===== src/rtl/intersectie_if.sv =====
// Lamp/request bundle between the intersection scheduler and its surroundings.
// The mod_noapte request line exists only when SEMAFOR_NOAPTE_EN is defined.
interface intersectie_if;
    logic       cerere_b;
    logic       buton;
    logic [2:0] lumini_a;
    logic [2:0] lumini_b;
    logic       semafor_pietoni;
`ifdef SEMAFOR_NOAPTE_EN
    logic       mod_noapte;

    modport master (output cerere_b, buton, mod_noapte,
                    input  lumini_a, lumini_b, semafor_pietoni);
    modport slave  (input  cerere_b, buton, mod_noapte,
                    output lumini_a, lumini_b, semafor_pietoni);
`else
    modport master (output cerere_b, buton,
                    input  lumini_a, lumini_b, semafor_pietoni);
    modport slave  (input  cerere_b, buton,
                    output lumini_a, lumini_b, semafor_pietoni);
`endif
endinterface


===== src/rtl/intersectie_ctrl.sv =====
// Phase scheduler for a two-road intersection with a pedestrian crossing.
// Optional night (blinking yellow) mode is enabled by defining SEMAFOR_NOAPTE_EN.
//
// state      | meaning
// A_VERDE    | road A green (default phase)
// A_GALBEN   | road A yellow
// ROSU_TOT   | all-red clearance, then grant to the next requester
// B_VERDE    | road B green
// B_GALBEN   | road B yellow
// PIETONI    | pedestrians walk, both roads red
// NOAPTE     | night mode, both roads blink yellow (SEMAFOR_NOAPTE_EN only)
module intersectie_ctrl #(
    parameter int CNT_W       = 4,
    parameter int T_VERDE_MIN = 3,
    parameter int T_VERDE_MAX = 6,
    parameter int T_GALBEN    = 1,
    parameter int T_ROSU_TOT  = 1,
    parameter int T_PIETONI   = 2
) (
    input logic          clk,
    input logic          rst_n,
    intersectie_if.slave bus
);
    localparam logic [2:0] S_A_VERDE  = 3'd0;
    localparam logic [2:0] S_A_GALBEN = 3'd1;
    localparam logic [2:0] S_ROSU_TOT = 3'd2;
    localparam logic [2:0] S_B_VERDE  = 3'd3;
    localparam logic [2:0] S_B_GALBEN = 3'd4;
    localparam logic [2:0] S_PIETONI  = 3'd5;
`ifdef SEMAFOR_NOAPTE_EN
    localparam logic [2:0] S_NOAPTE   = 3'd6;
`endif

    localparam logic [1:0] P_A    = 2'd0;
    localparam logic [1:0] P_B    = 2'd1;
    localparam logic [1:0] P_PIET = 2'd2;

    localparam logic [CNT_W-1:0] TMR_MAX     = '1;
    localparam logic [CNT_W-1:0] LIM_VMIN    = CNT_W'(T_VERDE_MIN - 1);
    localparam logic [CNT_W-1:0] LIM_VMAX    = CNT_W'(T_VERDE_MAX - 1);
    localparam logic [CNT_W-1:0] LIM_GALBEN  = CNT_W'(T_GALBEN - 1);
    localparam logic [CNT_W-1:0] LIM_ROSU    = CNT_W'(T_ROSU_TOT - 1);
    localparam logic [CNT_W-1:0] LIM_PIETONI = CNT_W'(T_PIETONI - 1);

    logic [2:0]       state, state_nxt;
    logic [CNT_W-1:0] timer, timer_nxt;
    logic [1:0]       prev, prev_nxt;
    logic             latch, latch_nxt;
    logic             rr, rr_nxt;
    logic             noapte_req;
    logic             blink_nxt;
    logic [2:0]       lum_a_nxt, lum_b_nxt;
    logic             ped_nxt;

`ifdef SEMAFOR_NOAPTE_EN
    logic blink;
    assign noapte_req = bus.mod_noapte;
    assign blink_nxt  = (state == S_NOAPTE) ? ~blink : 1'b1;
`else
    assign noapte_req = 1'b0;
    assign blink_nxt  = 1'b0;
`endif

    always_comb begin
        state_nxt = state;
        prev_nxt  = prev;
        rr_nxt    = rr;
        case (state)
            S_A_VERDE:
                if (timer >= LIM_VMIN && (bus.cerere_b || latch)) state_nxt = S_A_GALBEN;
            S_A_GALBEN:
                if (timer == LIM_GALBEN) begin
                    state_nxt = S_ROSU_TOT;
                    prev_nxt  = P_A;
                end
            S_ROSU_TOT:
                if (timer == LIM_ROSU) begin
                    if (noapte_req) begin
`ifdef SEMAFOR_NOAPTE_EN
                        state_nxt = S_NOAPTE;
`endif
                    end else if (prev == P_A) begin
                        // Both pending: round-robin bit decides, then flips
                        if (bus.cerere_b && latch) begin
                            state_nxt = rr ? S_B_VERDE : S_PIETONI;
                            rr_nxt    = ~rr;
                        end else if (bus.cerere_b) state_nxt = S_B_VERDE;
                        else if (latch)            state_nxt = S_PIETONI;
                        else                       state_nxt = S_A_VERDE;
                    end else if (prev == P_B) begin
                        state_nxt = latch ? S_PIETONI : S_A_VERDE;
                    end else begin
                        state_nxt = bus.cerere_b ? S_B_VERDE : S_A_VERDE;
                    end
                end
            S_B_VERDE:
                if (timer == LIM_VMAX || (!bus.cerere_b && timer >= LIM_VMIN))
                    state_nxt = S_B_GALBEN;
            S_B_GALBEN:
                if (timer == LIM_GALBEN) begin
                    state_nxt = S_ROSU_TOT;
                    prev_nxt  = P_B;
                end
            S_PIETONI:
                if (timer == LIM_PIETONI) begin
                    state_nxt = S_ROSU_TOT;
                    prev_nxt  = P_PIET;
                end
`ifdef SEMAFOR_NOAPTE_EN
            S_NOAPTE:
                if (!noapte_req) begin
                    state_nxt = S_ROSU_TOT;
                    prev_nxt  = P_B;
                end
`endif
            default: begin
                state_nxt = S_ROSU_TOT;
                prev_nxt  = P_PIET;
            end
        endcase
    end

    always_comb begin
        timer_nxt = (state_nxt != state) ? '0 :
                    (timer == TMR_MAX)   ? timer : timer + 1'b1;
        latch_nxt = latch;
        if (state_nxt == S_PIETONI && state != S_PIETONI) latch_nxt = 1'b0;
`ifdef SEMAFOR_NOAPTE_EN
        else if (state_nxt == S_NOAPTE)                   latch_nxt = 1'b0;
`endif
        else if (bus.buton && state != S_PIETONI)         latch_nxt = 1'b1;
    end

    // Lamps are decoded from the next state so the registers track the state exactly
    always_comb begin
        lum_a_nxt = 3'b100;
        lum_b_nxt = 3'b100;
        ped_nxt   = 1'b0;
        case (state_nxt)
            S_A_VERDE:  lum_a_nxt = 3'b001;
            S_A_GALBEN: lum_a_nxt = 3'b010;
            S_B_VERDE:  lum_b_nxt = 3'b001;
            S_B_GALBEN: lum_b_nxt = 3'b010;
            S_PIETONI:  ped_nxt   = 1'b1;
`ifdef SEMAFOR_NOAPTE_EN
            S_NOAPTE: begin
                lum_a_nxt = {1'b0, blink_nxt, 1'b0};
                lum_b_nxt = {1'b0, blink_nxt, 1'b0};
            end
`endif
            default: ;
        endcase
    end

    always_ff @(posedge clk) begin
        if (!rst_n) begin
            state               <= S_A_VERDE;
            timer               <= '0;
            prev                <= P_A;
            latch               <= 1'b0;
            rr                  <= 1'b0;
            bus.lumini_a        <= 3'b001;
            bus.lumini_b        <= 3'b100;
            bus.semafor_pietoni <= 1'b0;
`ifdef SEMAFOR_NOAPTE_EN
            blink               <= 1'b0;
`endif
        end else begin
            state               <= state_nxt;
            timer               <= timer_nxt;
            prev                <= prev_nxt;
            latch               <= latch_nxt;
            rr                  <= rr_nxt;
            bus.lumini_a        <= lum_a_nxt;
            bus.lumini_b        <= lum_b_nxt;
            bus.semafor_pietoni <= ped_nxt;
`ifdef SEMAFOR_NOAPTE_EN
            blink               <= blink_nxt;
`endif
        end
    end
endmodule


===== src/flat_wrapper.sv =====
// flat-port wrapper written by rule: the top's interface ports become plain ports
module intersectie_ctrl_flat 
#(
    parameter int CNT_W       = 4,
    parameter int T_VERDE_MIN = 3,
    parameter int T_VERDE_MAX = 6,
    parameter int T_GALBEN    = 1,
    parameter int T_ROSU_TOT  = 1,
    parameter int T_PIETONI   = 2
)
  (clk, rst_n, bus_cerere_b, bus_buton, bus_lumini_a, bus_lumini_b, bus_semafor_pietoni);
  intersectie_if bus_i ();
  input logic clk;
  input logic rst_n;
  input wire logic [$bits(bus_i.cerere_b)-1:0] bus_cerere_b;
  input wire logic [$bits(bus_i.buton)-1:0] bus_buton;
  output wire logic [$bits(bus_i.lumini_a)-1:0] bus_lumini_a;
  output wire logic [$bits(bus_i.lumini_b)-1:0] bus_lumini_b;
  output wire logic [$bits(bus_i.semafor_pietoni)-1:0] bus_semafor_pietoni;
  assign bus_i.cerere_b = bus_cerere_b;
  assign bus_i.buton = bus_buton;
  assign bus_lumini_a = bus_i.lumini_a;
  assign bus_lumini_b = bus_i.lumini_b;
  assign bus_semafor_pietoni = bus_i.semafor_pietoni;
  intersectie_ctrl #(.CNT_W(CNT_W), .T_VERDE_MIN(T_VERDE_MIN), .T_VERDE_MAX(T_VERDE_MAX), .T_GALBEN(T_GALBEN), .T_ROSU_TOT(T_ROSU_TOT), .T_PIETONI(T_PIETONI)) u_core (.clk(clk), .rst_n(rst_n), .bus(bus_i));
endmodule

===== config.mk =====
export PLATFORM = ihp-sg13g2
export DESIGN_NAME = intersectie_ctrl_flat
export DESIGN_NICKNAME = d
export VERILOG_FILES = /design/src/rtl/intersectie_if.sv /design/src/rtl/intersectie_ctrl.sv /design/src/flat_wrapper.sv
export SDC_FILE = /design/constraint.sdc
export NUM_CORES = 1
export LEC_CHECK = 0
export BUFFER_PORTS_ARGS = -buffer_cell sg13g2_buf_4
export CORE_UTILIZATION = 55
export CTS_CLUSTER_DIAMETER = 50
export CTS_CLUSTER_SIZE = 5
export DETAILED_ROUTE_END_ITERATION = 7
export PLACE_DENSITY = 0.76
export SYNTH_ARGS = -nofsm -noshare
export SYNTH_HDL_FRONTEND = slang
export SYNTH_SLANG_ARGS = --single-unit

===== constraint.sdc =====
create_clock -name clk -period 1.35 [get_ports clk]
set_input_delay 0.2025 -clock clk [delete_from_list [all_inputs] [get_ports clk]]
set_output_delay 0.2025 -clock clk [all_outputs]
set_load 0.01 [all_outputs]

* Word level (Yosys, flattened, before mapping)
Cells that the tools add are included.
Cells by class: mux-type cells 20, order comparisons 1, reduce and logical (&&, ||, !) cells 18, bitwise gates (word level) 3, add/subtract/negate cells 1, equality and inequality tests 18
Operators with widths (number):
- $mux W3 | 11
- $pmux W3 S5 | 1
- $eq A3 B3 Y1 const B | 4
- $pmux W3 S2 | 2
- $eq A3 B2 Y1 const B | 3
- $mux W2 | 4
- $pmux W2 S4 | 1
- $reduce_and A4 Y1 | 2
- $eq A3 B1 Y1 const B | 2
- $logic_not A3 Y1 | 2
- $ne A2 B1 Y1 const B | 3
- $reduce_or A2 Y1 | 3
- $logic_and A1 B1 Y1 | 5
- $add A4 B1 Y4 const B | 1
- $eq A4 B1 Y1 const B | 1
- $eq A4 B3 Y1 const B | 1
- $eq A4 B4 Y1 const B | 1
- $ge A4 B2 Y1 const B | 1
- $logic_not A4 Y1 | 1
- $ne A3 B3 Y1 | 1
- $ne A3 B3 Y1 const B | 1
- $not A1 Y1 | 3
- $reduce_or A3 Y1 | 1
- $eq A2 B1 Y1 const B | 1
- 4 further kinds | 5
Word-level totals: word-level logic and storage cells 69, input bits 4, flip-flop bits (word level) 18, output and inout port bits 7

* Longest topological paths before layout
Gate-level depths: netlist (run 1).
depth in word-level cells 9, mapped depth 9, mapped depth without buffers 7

* Least setup slack after synthesis (run 1)
No wires, ideal clock.
path type register -> register, start point register u_core.timer[3], end point register, netlist name u_core.bus.lumini_a[0], buffers on the path 2, period minus slack after synthesis 1160 ps, required time 1220 ps, library setup time 130 ps, setup slack 190 ps, arrival 1030 ps, stages on the path, launching flop included 9, path through dfrbpq_1 -> buf_16 -> or3_1 -> buf_4 -> o21ai_1 -> or2_1 -> and3_1 -> nand3_1 -> o21ai_1
On the way: cells in the longest elaborated chain, start to end 7, elaborated cells on any way between the ends 16, those cells by class order compare (1); eq/ne (3); mux (7); reduce/logical (5)
Ends and longest elaborated chain:
- from (decl) | line intersectie_ctrl.sv:46 | logic [CNT_W-1:0] timer, timer_nxt;
- from (signal assigned) | line intersectie_ctrl.sv:170 | timer <= timer_nxt;
- $ge A4 B2 Y1 | line intersectie_ctrl.sv:70, intersectie_ctrl.sv:97
- $logic_and A1 B1 Y1 | line intersectie_ctrl.sv:97 | if (timer == LIM_VMAX || (!bus.cerere_b && timer >= LIM_VMIN))
- $logic_or A1 B1 Y1 | line intersectie_ctrl.sv:97
- $mux W3 | line intersectie_ctrl.sv:97
- $pmux W3 S5 * | line intersectie_ctrl.sv:68 | case (state)
- $eq A3 B1 Y1 / $logic_not A3 Y1 (equally long branches) | line intersectie_ctrl.sv:139 | case (state_nxt)
- $pmux W3 S2 * | line intersectie_ctrl.sv:139
Mark *: on every way between the ends. The rest lies on a longest branch, timed or not. A chain may end at the register's enable or synchronous reset.

* Worst setup path in the final report (run 1)
start point register u_core.timer[3], end point register, netlist name u_core.bus.lumini_a[0]
On the way: cells in the longest elaborated chain, start to end 7, elaborated cells on any way between the ends 16, those cells by class order compare (1); eq/ne (3); mux (7); reduce/logical (5)
Ends and longest elaborated chain (line):
- $ge A4 B2 Y1 | intersectie_ctrl.sv:70, intersectie_ctrl.sv:97
- $logic_and A1 B1 Y1 | intersectie_ctrl.sv:97
- $logic_or A1 B1 Y1 | intersectie_ctrl.sv:97
- $mux W3 | intersectie_ctrl.sv:97
- $pmux W3 S5 * | intersectie_ctrl.sv:68
- $eq A3 B1 Y1 / $logic_not A3 Y1 (equally long branches) | intersectie_ctrl.sv:139
- $pmux W3 S2 * | intersectie_ctrl.sv:139
Marked as above.

==> results.tsv, run 1 <==
stage	metric	value	unit
outcome	status	complete, no violations	
sta	Max Clk Rate	806	MHz
yosys	Netlist cell types	31	
clocking	Resize count post-CTS	0	
yosys	Syn Std Cell Area	0.00212	mm^2
clocking	clk sinks	18	
global_routing	busiest layer in global routing	Metal2	
sta	clk_skew	8.86	ps
setup_path	crit end category	flop	
clocking	# Post-CTS Setup Buffers	0	
yosys	FF+latch count, synth	18	
min_path	WHS Endpoint	u_core.prev[0]	
clocking	CTS tree	done	
sta	Setup-failing EPs final	0	
setup_path	CP startpoint kind	flop	
sta	Hold WS	179	ps
yosys	Mapped Cells	136	
floorplanning	Ports	11	
drt	routed len/inst	18.4	um
min_path	Hold Crit Depth	2	
finish	final instance area	0.00227	mm^2
clocking	Hold-fix buffers, CTS	0	
finish	Layout Cells excl Fill	170	
global_routing	largest net degree at the start of global routing	9	
clocking	CTS buffer count	5	
setup_path	RR Startpoint	u_core.timer[3]	
setup_path	worst-case reg-to-reg path depth	6	
sta	slew at the pin closest to its max-slew limit	224	ps
global_routing	number of global-route vias before repair	956	
power_and_ir_drop	Power Density	703	mW/mm^2
floorplanning	FP Rows	16	
finish	Antenna Cells	0	
setup_path	arrival time at the worst endpoint	1300	ps
sta	Relative slew margins	0.911	
floorplanning	die area	0.00941	mm^2
placed_design	Inst Count DP	163	
placed_design	Placer Congestion	0.454	
clocking	htree depth	2	
drt	first drt pass iteration count	4	
finish	final net count	174	
sta	Period Utilization, post-route	0.919	
drt	Post-DRT Antenna Nets	0	
global_routing	first-pass GRT wire length	5340	um
floorplanning	Starting Density	0.569	
power_and_ir_drop	P_leak	0.0972	uW
yosys	register area share after synthesis	0.417	
drt	routed wire length	3130	um
sta	setup TNS	0	ps
sta	max-fanout violation count	0	
setup_path	crit path max fanout	7	
setup_path	Required @ worst endpoint	1410	ps
placed_design	Port Buffers	10	
min_path	Hold Crit Start	rst_n	
power_and_ir_drop	total power	1600	uW
yosys	Yosys warnings	1	
sta	Final min period	1240	ps
floorplanning	core area	0.00372	mm^2
drt	vias per inst	5.79	
sta	Final Hold Fails	0	
clocking	Max clock buf depth	2	
global_routing	initial antenna violation count	0	
job	Max Cap Violations	0	
drt	routed via count	985	
global_routing	total track usage	0.0530	
setup_path	r2r setup slk	110	ps
global_routing	Metal4 Usage GRT	0	
global_routing	GR Util Metal2	0.146	
yosys	syn avg cell area	15.6	um^2
clocking	Worst-Skew Late Latency	200	ps
floorplanning	chip height	97.0	um
power_and_ir_drop	worst IR drop on VDD	7.30	mV
floorplanning	Tap Cells	0	
placed_design	Placed Area	0.00222	mm^2
drt	Remaining DRCs	0	
setup_path	Setup CP Type	flop to flop	
clocking	Clock transition at path regs	60	ps
sta	RSZ-0062 raised after global routing	false	
global_routing	gr ovfl total	0	
clocking	root buffer cell	buf_2	
sta	Slew Limit Fails	0	
finish	area delta synth->final	7.46	%
yosys	ys flop type	dfrbpq_1	
placed_design	final HPWL from detailed placement	2530	um
setup_path	CP Launch Point	u_core.timer[3]	
setup_path	FF-to-FF End	u_core.bus.lumini_a[0]	
min_path	worst min path class	input port to flop	
floorplanning	Die X	97.0	um
drt	DR iter-0 viols	134	
global_routing	Metal3 usage	0.0757	
finish	share of layout cells above drive strength 1	0.129	
logic make-up (layout without fill, tap and decap cells):
kind of cell / count (synthesis) / in the layout / synth area share
muxes: 1 / 1 / 0.00858
buffers and inverters: 20 / 37 / 0.140
AOI/OAI and AO/OA: 38 / 38 / 0.172
xor gates and xnor gates: 2 / 2 / 0.0137
and+or+nand+nor: 56 / 56 / 0.245
other: 1 / 18 / 0.00343
DFF: 18 / 18 / 0.417
synthesized netlist by cell type (2+ instances only):
cell | n | area share
nor3_1 | 3 | 0.013
a21oi_1 | 14 | 0.060
or2_1 | 2 | 0.0086
buf_4 | 3 | 0.021
nand3_1 | 7 | 0.030
inv_1 | 10 | 0.026
dfrbpq_1 | 18 | 0.42
nand2_1 | 7 | 0.024
buf_8 | 2 | 0.022
xor2_1 | 2 | 0.014
and2_1 | 5 | 0.021
and3_1 | 3 | 0.018
nand4_1 | 2 | 0.010
o21ai_1 | 17 | 0.073
nor2b_1 | 5 | 0.021
nor2_1 | 14 | 0.048
nand2b_1 | 2 | 0.0086
a21o_1 | 2 | 0.012
buf_16 | 3 | 0.064
a22oi_1 | 4 | 0.021
flip-flops by register name, summed over array words and instances, names as in the netlist:
name and cells:
u_core.timer 4, u_core.bus.lumini_a 3, u_core.bus.lumini_b 3, u_core.state 3
u_core.prev 2, u_core.bus.semafor_pietoni 1, u_core.latch 1, u_core.rr 1
area by class of cell:
cell class | count | area, um^2
timing repair buffer | 19 | 212
inverter | 11 | 61.7
tie | 18 | 131
clock buffer | 5 | 45.4
clock inverter | 2 | 10.9
multi-input combinational | 97 | 931
sequential | 18 | 882
fill | 217 | 1440
report_power, final:
group,total (uW),switching [uW],internal (uW)
registers,888,56.1,832
clock network,192,114,77.8
logic,519,313,206
layer usage:
layer / vias to the layer above / routed length, um / part of all wire
Metal4: 0 / 149 / 0.048
Metal2: 423 / 1700 / 0.54
Metal5: - / 0 / 0
Metal3: 39 / 1280 / 0.41
Metal1: 523 / - / -
worst max path at each step:
stage	endpoint	slack (ps)
2_1_floorplan	u_core.bus.lumini_a[0]	190
3_3_place_gp	u_core.bus.lumini_a[2]	140
3_5_place_dp	u_core.bus.lumini_a[2]	150
4_1_cts	u_core.bus.lumini_a[0]	120
5_1_grt	u_core.bus.lumini_a[0]	20
6_report	u_core.bus.lumini_a[0]	110
layout by cell type (no fill, tap or decap):
master / count
and3_1: 3
nor4_2: 1
nor2_1: 14
nand2_1: 7
a21oi_2: 1
inv_2: 1
nor3_2: 1
buf_4: 10
a21o_1: 2
nor4_1: 1
xor2_1: 2
o21ai_1: 17
dfrbpq_1: 18
nand4_1: 2
nand3_1: 7
nor2b_2: 1
a21oi_1: 14
tiehi: 18
nor3_1: 3
mux2_1: 1
or3_1: 1
inv_1: 12
and2_1: 5
nor2b_1: 5
or2_1: 2
nand2b_1: 2
or3_2: 1
buf_2: 6
buf_1: 8
a22oi_1: 4
through the flow:
stage	util	worst slack, ps
after floorplan	-	190
after global placement	0.597	144
after detailed placement	0.597	149
after CTS	0.612	118
after global routing	0.612	15.3
final	0.612	109
worst max-delay path: stages, from the launching register on:
cell	delay, ps
dfrbpq_1	240
or3_1	250
o21ai_1	150
or2_1	100
and3_1	140
nand3_1	130
o21ai_1	100
Note: power is estimated with default switching activity, not from simulation.
==> run 2: changes to the inputs <==
Settings changed: SETUP_SLACK_MARGIN set to 0.5.
==> results.tsv, run 2 (synthesized netlist as in run 1, its figures left out) <==
stage	metric	value	unit	change
global_routing	total track usage	0.0641		+0.0110
sta	Period Utilization, post-route	0.906		-0.0127
global_routing	Metal3 usage	0.0863		+0.0106
power_and_ir_drop	worst IR drop on VDD	9.43	mV	+29%
placed_design	final HPWL from detailed placement	2470	um	-2.1%
finish	Largest register FFs	4		unchanged
sta	Final min period	1220	ps	-17.1 ps
floorplanning	core area	0.00372	mm^2	unchanged
sta	Max Clk Rate	817	MHz	+1.4%
global_routing	largest net degree at the start of global routing	9		unchanged
global_routing	gr ovfl total	0		unchanged
placed_design	Port Buffers	10		unchanged
clocking	CTS buffer count	5		unchanged
sta	max-fanout violation count	0		unchanged
floorplanning	chip height	97.0	um	unchanged
global_routing	number of global-route vias before repair	1061		+11%
clocking	htree depth	2		unchanged
clocking	Hold-fix buffers, CTS	0		unchanged
min_path	worst min path class	input port to flop		
setup_path	slowest CP cell	dfrbpq_2		
power_and_ir_drop	combinational group share of total power	0.433		+0.109
drt	DR iter-0 viols	120		-10%
floorplanning	Die X	97.0	um	unchanged
finish	area delta synth->final	22.6	%	
drt	routed len/inst	22.1	um	+20%
clocking	clk sinks	18		unchanged
finish	most frequent cells in the layout	26 x buf_1, 18 x tiehi, 17 x o21ai_1		
setup_path	Setup CP Type	flop to flop		
setup_path	Required @ worst endpoint	1420	ps	about the same
setup_path	r2r setup slk	130	ps	+20 ps
finish	Seq. cell area	893	um^2	+1.2%
finish	Most flops, register	u_core.timer		
setup_path	CP bufs+invs	2		+2
drt	Post-DRT Antenna Nets	0		unchanged
drt	routed wire length	4340	um	+39%
floorplanning	Ports	11		unchanged
clocking	Max clock buf depth	2		unchanged
sta	setup TNS	0	ps	unchanged
sta	Hold WS	183	ps	+4.09 ps
global_routing	Metal4 Usage GRT	0.00375		+0.00375
floorplanning	FP Rows	16		unchanged
job	Max Cap Violations	0		unchanged
finish	share of layout cells above drive strength 1	0.270		+0.141
power_and_ir_drop	switching share of power	0.328		+0.0254
floorplanning	die area	0.00941	mm^2	unchanged
outcome	status	complete, no violations		
global_routing	busiest layer in global routing	Metal2		
clocking	Worst-Skew Late Latency	200	ps	about the same
setup_path	CP startpoint kind	flop		
clocking	root buffer cell	buf_2		
sta	slew at the pin closest to its max-slew limit	187	ps	-37.2 ps
clocking	Clock transition at path regs	70	ps	about the same
sta	Relative slew margins	0.926		+0.0148
sta	Setup-failing EPs final	0		unchanged
setup_path	CP cell instances	buf_1, nor3_2, o21ai_1, and2_1, o21ai_1, nand4_1, buf_4, nor3_2		
power_and_ir_drop	Seq pwr share	0.459		-0.096
power_and_ir_drop	P_leak	0.0853	uW	-12%
finish	leading cell type in the layout, fill and taps excluded	buf_1		
global_routing	GR Util Metal2	0.180		+0.0337
placed_design	Placer Congestion	0.464		+2.3%
sta	Final Hold Fails	0		unchanged
clocking	CTS tree	done		
sta	clk_skew	16.4	ps	+7.55 ps
sta	RSZ-0062 raised after global routing	true		
finish	Antenna Cells	0		unchanged
setup_path	crit end category	flop		
setup_path	critical path's top delay family	simple AND/OR/NAND/NOR gates		
finish	footprint of the multi-input gates	994	um^2	+6.8%
floorplanning	Tap Cells	0		unchanged
setup_path	arrival time at the worst endpoint	1290	ps	about the same
drt	first drt pass iteration count	4		unchanged
finish	filler cell count	183		-16%
power_and_ir_drop	clock share of power	0.107		-0.013
power_and_ir_drop	switching pwr	643	uW	+33%
floorplanning	Starting Density	0.569		unchanged
drt	routed via count	1207		+23%
power_and_ir_drop	Power Density	757	mW/mm^2	+7.6%
drt	Remaining DRCs	0		unchanged
finish	final net count	199		+14%
global_routing	first-pass GRT wire length	6420	um	+20%
setup_path	crit path max fanout	6		-1
drt	vias per inst	6.16		+6.3%
sta	Slew Limit Fails	0		unchanged
power_and_ir_drop	Pint	1320	uW	+18%
setup_path	Max stage delay on crit path	230	ps	-20 ps
global_routing	initial antenna violation count	0		unchanged
## run 2: cell types whose count changed in the layout (fill, tap and decap cells not counted), sizes merged
cell | previous run | this run
buf | 24 | 50
## run 2: metrics by stage
stage	instance area, um^2	total power, uW	utilization	setup WS [ps]	cells
final	2590	1960	0.698	126	196
after global routing	2590	2080	0.698	39.1	196
after CTS	2560	1860	0.690	236	193
after detailed placement	2220	1420	0.597	156	162
after global placement	2220	1410	0.597	151	162
after floorplan	2240	1420	-	211	153
## run 2: final cells by class
cell class,instances,area share
Sequential cell,18,0.344
Multi-Input combinational cell,97,0.383
Inverter,11,0.0252
Tie cell,18,0.0503
Clock inverter,2,0.00420
Clock buffer,6,0.0203
Timing Repair Buffer,44,0.173
## run 2: worst paths after layout
path / from / endpoint / cells past startpoint
worst max-delay path: u_core.timer[3] / u_core.timer[1] / 8
worst min-delay path: rst_n / u_core.prev[0] / 2
worst max register to register: u_core.timer[3] / u_core.timer[1] / 8
worst min register to register: u_core.latch / u_core.latch / 2
## run 2: repair_timing
item,CTS,global route
endpoints found under the setup margin,18,18
resized for setup,24,5
setup buffers,23,3
pin swaps,20,14
endpoints found under the hold margin,0,0
## run 2: metal layers
metal / wire, um / share of wire / up-vias
Metal5: 0 / 0 / -
Metal4: 642 / 0.15 / 0
Metal1: - / - / 572
Metal3: 1650 / 0.38 / 98
Metal2: 2040 / 0.47 / 537
## run 2: power by group through the flow
| stage | logic (uW) | clock network [uW] | registers [uW] |
|---|---|---|---|
| 2_1_floorplan | 535 | 0 | 880 |
| 3_3_place_gp | 499 | 0 | 908 |
| 3_5_place_dp | 513 | 0 | 910 |
| 4_1_cts | 755 | 211 | 895 |
| 5_1_grt | 930 | 241 | 908 |
| 6_report | 851 | 211 | 902 |
==> run 3: changes to the inputs <==
Settings changed: CELL_PAD_IN_SITES_DETAIL_PLACEMENT set to 0, CELL_PAD_IN_SITES_GLOBAL_PLACEMENT set to 2, CORE_ASPECT_RATIO set to 1.25, CORE_UTILIZATION 55 to 35, PLACE_DENSITY 0.76 to not set, PLACE_DENSITY_LB_ADDON set to 0.1.
Clock period 1.35 ns to 1.1 ns, I/O delays scaled along.
==> results.tsv, run 3 (synthesized netlist as in run 1, its figures left out) <==
stage	metric	value	unit	change
setup_path	Required @ worst endpoint	1170	ps	-250 ps
power_and_ir_drop	P_leak	0.199	uW	+130%
min_path	WHS Endpoint	u_core.bus.lumini_a[0]		
finish	most frequent cells in the layout	35 x buf_1, 18 x tiehi, 17 x o21ai_1, 12 x inv_1, 12 x nor2_1		
floorplanning	Starting Density	0.368		-0.201
sta	Final Hold Fails	0		unchanged
sta	clk_skew	5.39	ps	-11.0 ps
drt	Remaining DRCs	0		unchanged
finish	Most flops, register	u_core.timer		
floorplanning	Die X	105	um	+7.8%
setup_path	CP bufs+invs	2		unchanged
placed_design	final HPWL from detailed placement	2980	um	+21%
clocking	Worst-Skew Late Latency	190	ps	about the same
power_and_ir_drop	worst IR drop on VDD	6.03	mV	-36%
global_routing	largest net degree at the start of global routing	9		unchanged
sta	Period Utilization, post-route	1.10		+0.192
sta	final worst setup slack	-109	ps	-235 ps
finish	Largest register FFs	4		unchanged
setup_path	worst-case reg-to-reg path depth	8		unchanged
finish	share of layout cells above drive strength 1	0.245		-0.0252
sta	Setup-failing EPs final	13		+13
job	Max Cap Violations	0		unchanged
global_routing	first-pass GRT wire length	6360	um	-0.80%
global_routing	initial antenna violation count	0		unchanged
sta	Max Clk Rate	827	MHz	+1.2%
finish	leading cell type in the layout, fill and taps excluded	buf_1		
drt	routed wire length	3860	um	-11%
setup_path	crit path max fanout	4		-2
min_path	Hold Crit Depth	2		unchanged
sta	Slew Limit Fails	0		unchanged
setup_path	FF-to-FF End	u_core.bus.lumini_b[0]		
global_routing	number of global-route vias before repair	1079		+1.7%
setup_path	r2r setup slk	-110	ps	-240 ps
sta	max-fanout violation count	0		unchanged
floorplanning	Ports	11		unchanged
outcome	failing checks	setup timing		
power_and_ir_drop	Power Density	884	mW/mm^2	+17%
setup_path	Setup CP Type	flop to flop		
clocking	CTS tree	done		
setup_path	crit end category	flop		
drt	routed via count	1098		-9.0%
floorplanning	FP Rows	22		+6
floorplanning	core area	0.00575	mm^2	+55%
setup_path	Max stage delay on crit path	200	ps	-30 ps
placed_design	Port Buffers	10		unchanged
setup_path	CP cell instances	buf_2, nor4_2, and3_1, a22oi_1, nand3_1, nand2_2, inv_2, and2_1		
placed_design	dpl ws	-132	ps	-288 ps
min_path	worst min path class	input port to flop		
drt	DR iter-0 viols	56		-53%
finish	final net count	211		+6.0%
global_routing	gr ovfl total	0		unchanged
setup_path	arrival time at the worst endpoint	1280	ps	about the same
drt	routed len/inst	18.5	um	-16%
global_routing	Metal4 Usage GRT	0		-0.00375
setup_path	RR Startpoint	u_core.timer[3]		
clocking	Max clock buf depth	2		unchanged
global_routing	busiest layer in global routing	Metal2		
clocking	Hold-fix buffers, CTS	0		unchanged
outcome	status	finished, violations left		
sta	RSZ-0062 raised after global routing	true		
clocking	htree depth	2		unchanged
drt	Post-DRT Antenna Nets	0		unchanged
clocking	Clock transition at path regs	40	ps	-30 ps
floorplanning	die area	0.0127	mm^2	+35%
clocking	clk sinks	18		unchanged
clocking	root buffer cell	buf_4		
global_routing	GR Util Metal2	0.131		-0.0488
sta	slew at the pin closest to its max-slew limit	195	ps	+8.17 ps
min_path	Hold Crit Start	rst_n		
setup_path	slowest CP cell	and3_1		
finish	Antenna Cells	0		unchanged
sta	Relative slew margins	0.922		-0.00326
sta	Final min period	1210	ps	-14.9 ps
finish	utilization after layout	0.476		-0.222
drt	vias per inst	5.28		-14%
global_routing	Metal3 usage	0.0647		-0.0216
setup_path	CP startpoint kind	flop		
finish	area delta synth->final	29.3	%	
floorplanning	chip height	122	um	+26%
setup_path	critical path's top delay family	simple AND/OR/NAND/NOR gates		
clocking	CTS buffer count	5		unchanged
placed_design	Placer Congestion	0.454		-2.3%
global_routing	total track usage	0.0465		-0.0175
floorplanning	Tap Cells	0		unchanged
drt	first drt pass iteration count	4		unchanged
run 3: cell type report:
cell class	count	area (um^2)
fillers	371	3010
multi-input cells	97	971
flip-flops and latches	18	898
repair buffers	56	584
tie cells	18	131
clock buffers	6	79.8
inverters	11	61.7
clock inverters	2	10.9
run 3: through the flow:
step                std cells  TNS [ps]  hold WS, ps  power [uW]  cell area [um^2]
floorplan                 153     -68.1          230        1740              2240
detailed placement        189     -1070          333        1910              2440
global route              208     -2250          158        2590              2740
CTS                       206      -929          156        2370              2690
finish                    208      -947          159        2420              2740
global placement          189      -538          338        1910              2440
run 3: worst max path at each step:
stage,from,end,slack (ps),cells after the start
after global placement,u_core.timer[0],u_core.bus.lumini_b[0],-80,7
final,u_core.timer[3],u_core.bus.lumini_b[0],-110,8
after CTS,u_core.timer[3],u_core.bus.lumini_a[0],-100,8
after floorplan,u_core.timer[3],u_core.bus.lumini_a[0],-40,8
after global routing,u_core.timer[3],u_core.bus.lumini_a[0],-200,8
after detailed placement,u_core.timer[0],u_core.bus.lumini_b[0],-130,7
run 3: routing by layer:
layer / wire [um] / share of wire
Metal3: 1580 / 0.41
Metal5: 0 / 0
Metal4: 66 / 0.017
Metal2: 2210 / 0.57
run 3: power breakdown:
group	internal, uW	total [uW]	switching [uW]
sequential	1040	1120	77.6
clock	182	335	152
combinational	475	968	493
total	1700	2420	723
run 3: repair_timing:
| action | in CTS | in global routing |
|---|---|---|
| gates resized for setup | 18 | 12 |
| setup buffers | 9 | 2 |
| endpoints found under the setup margin | 25 | 25 |
| pin swaps | 13 | 9 |
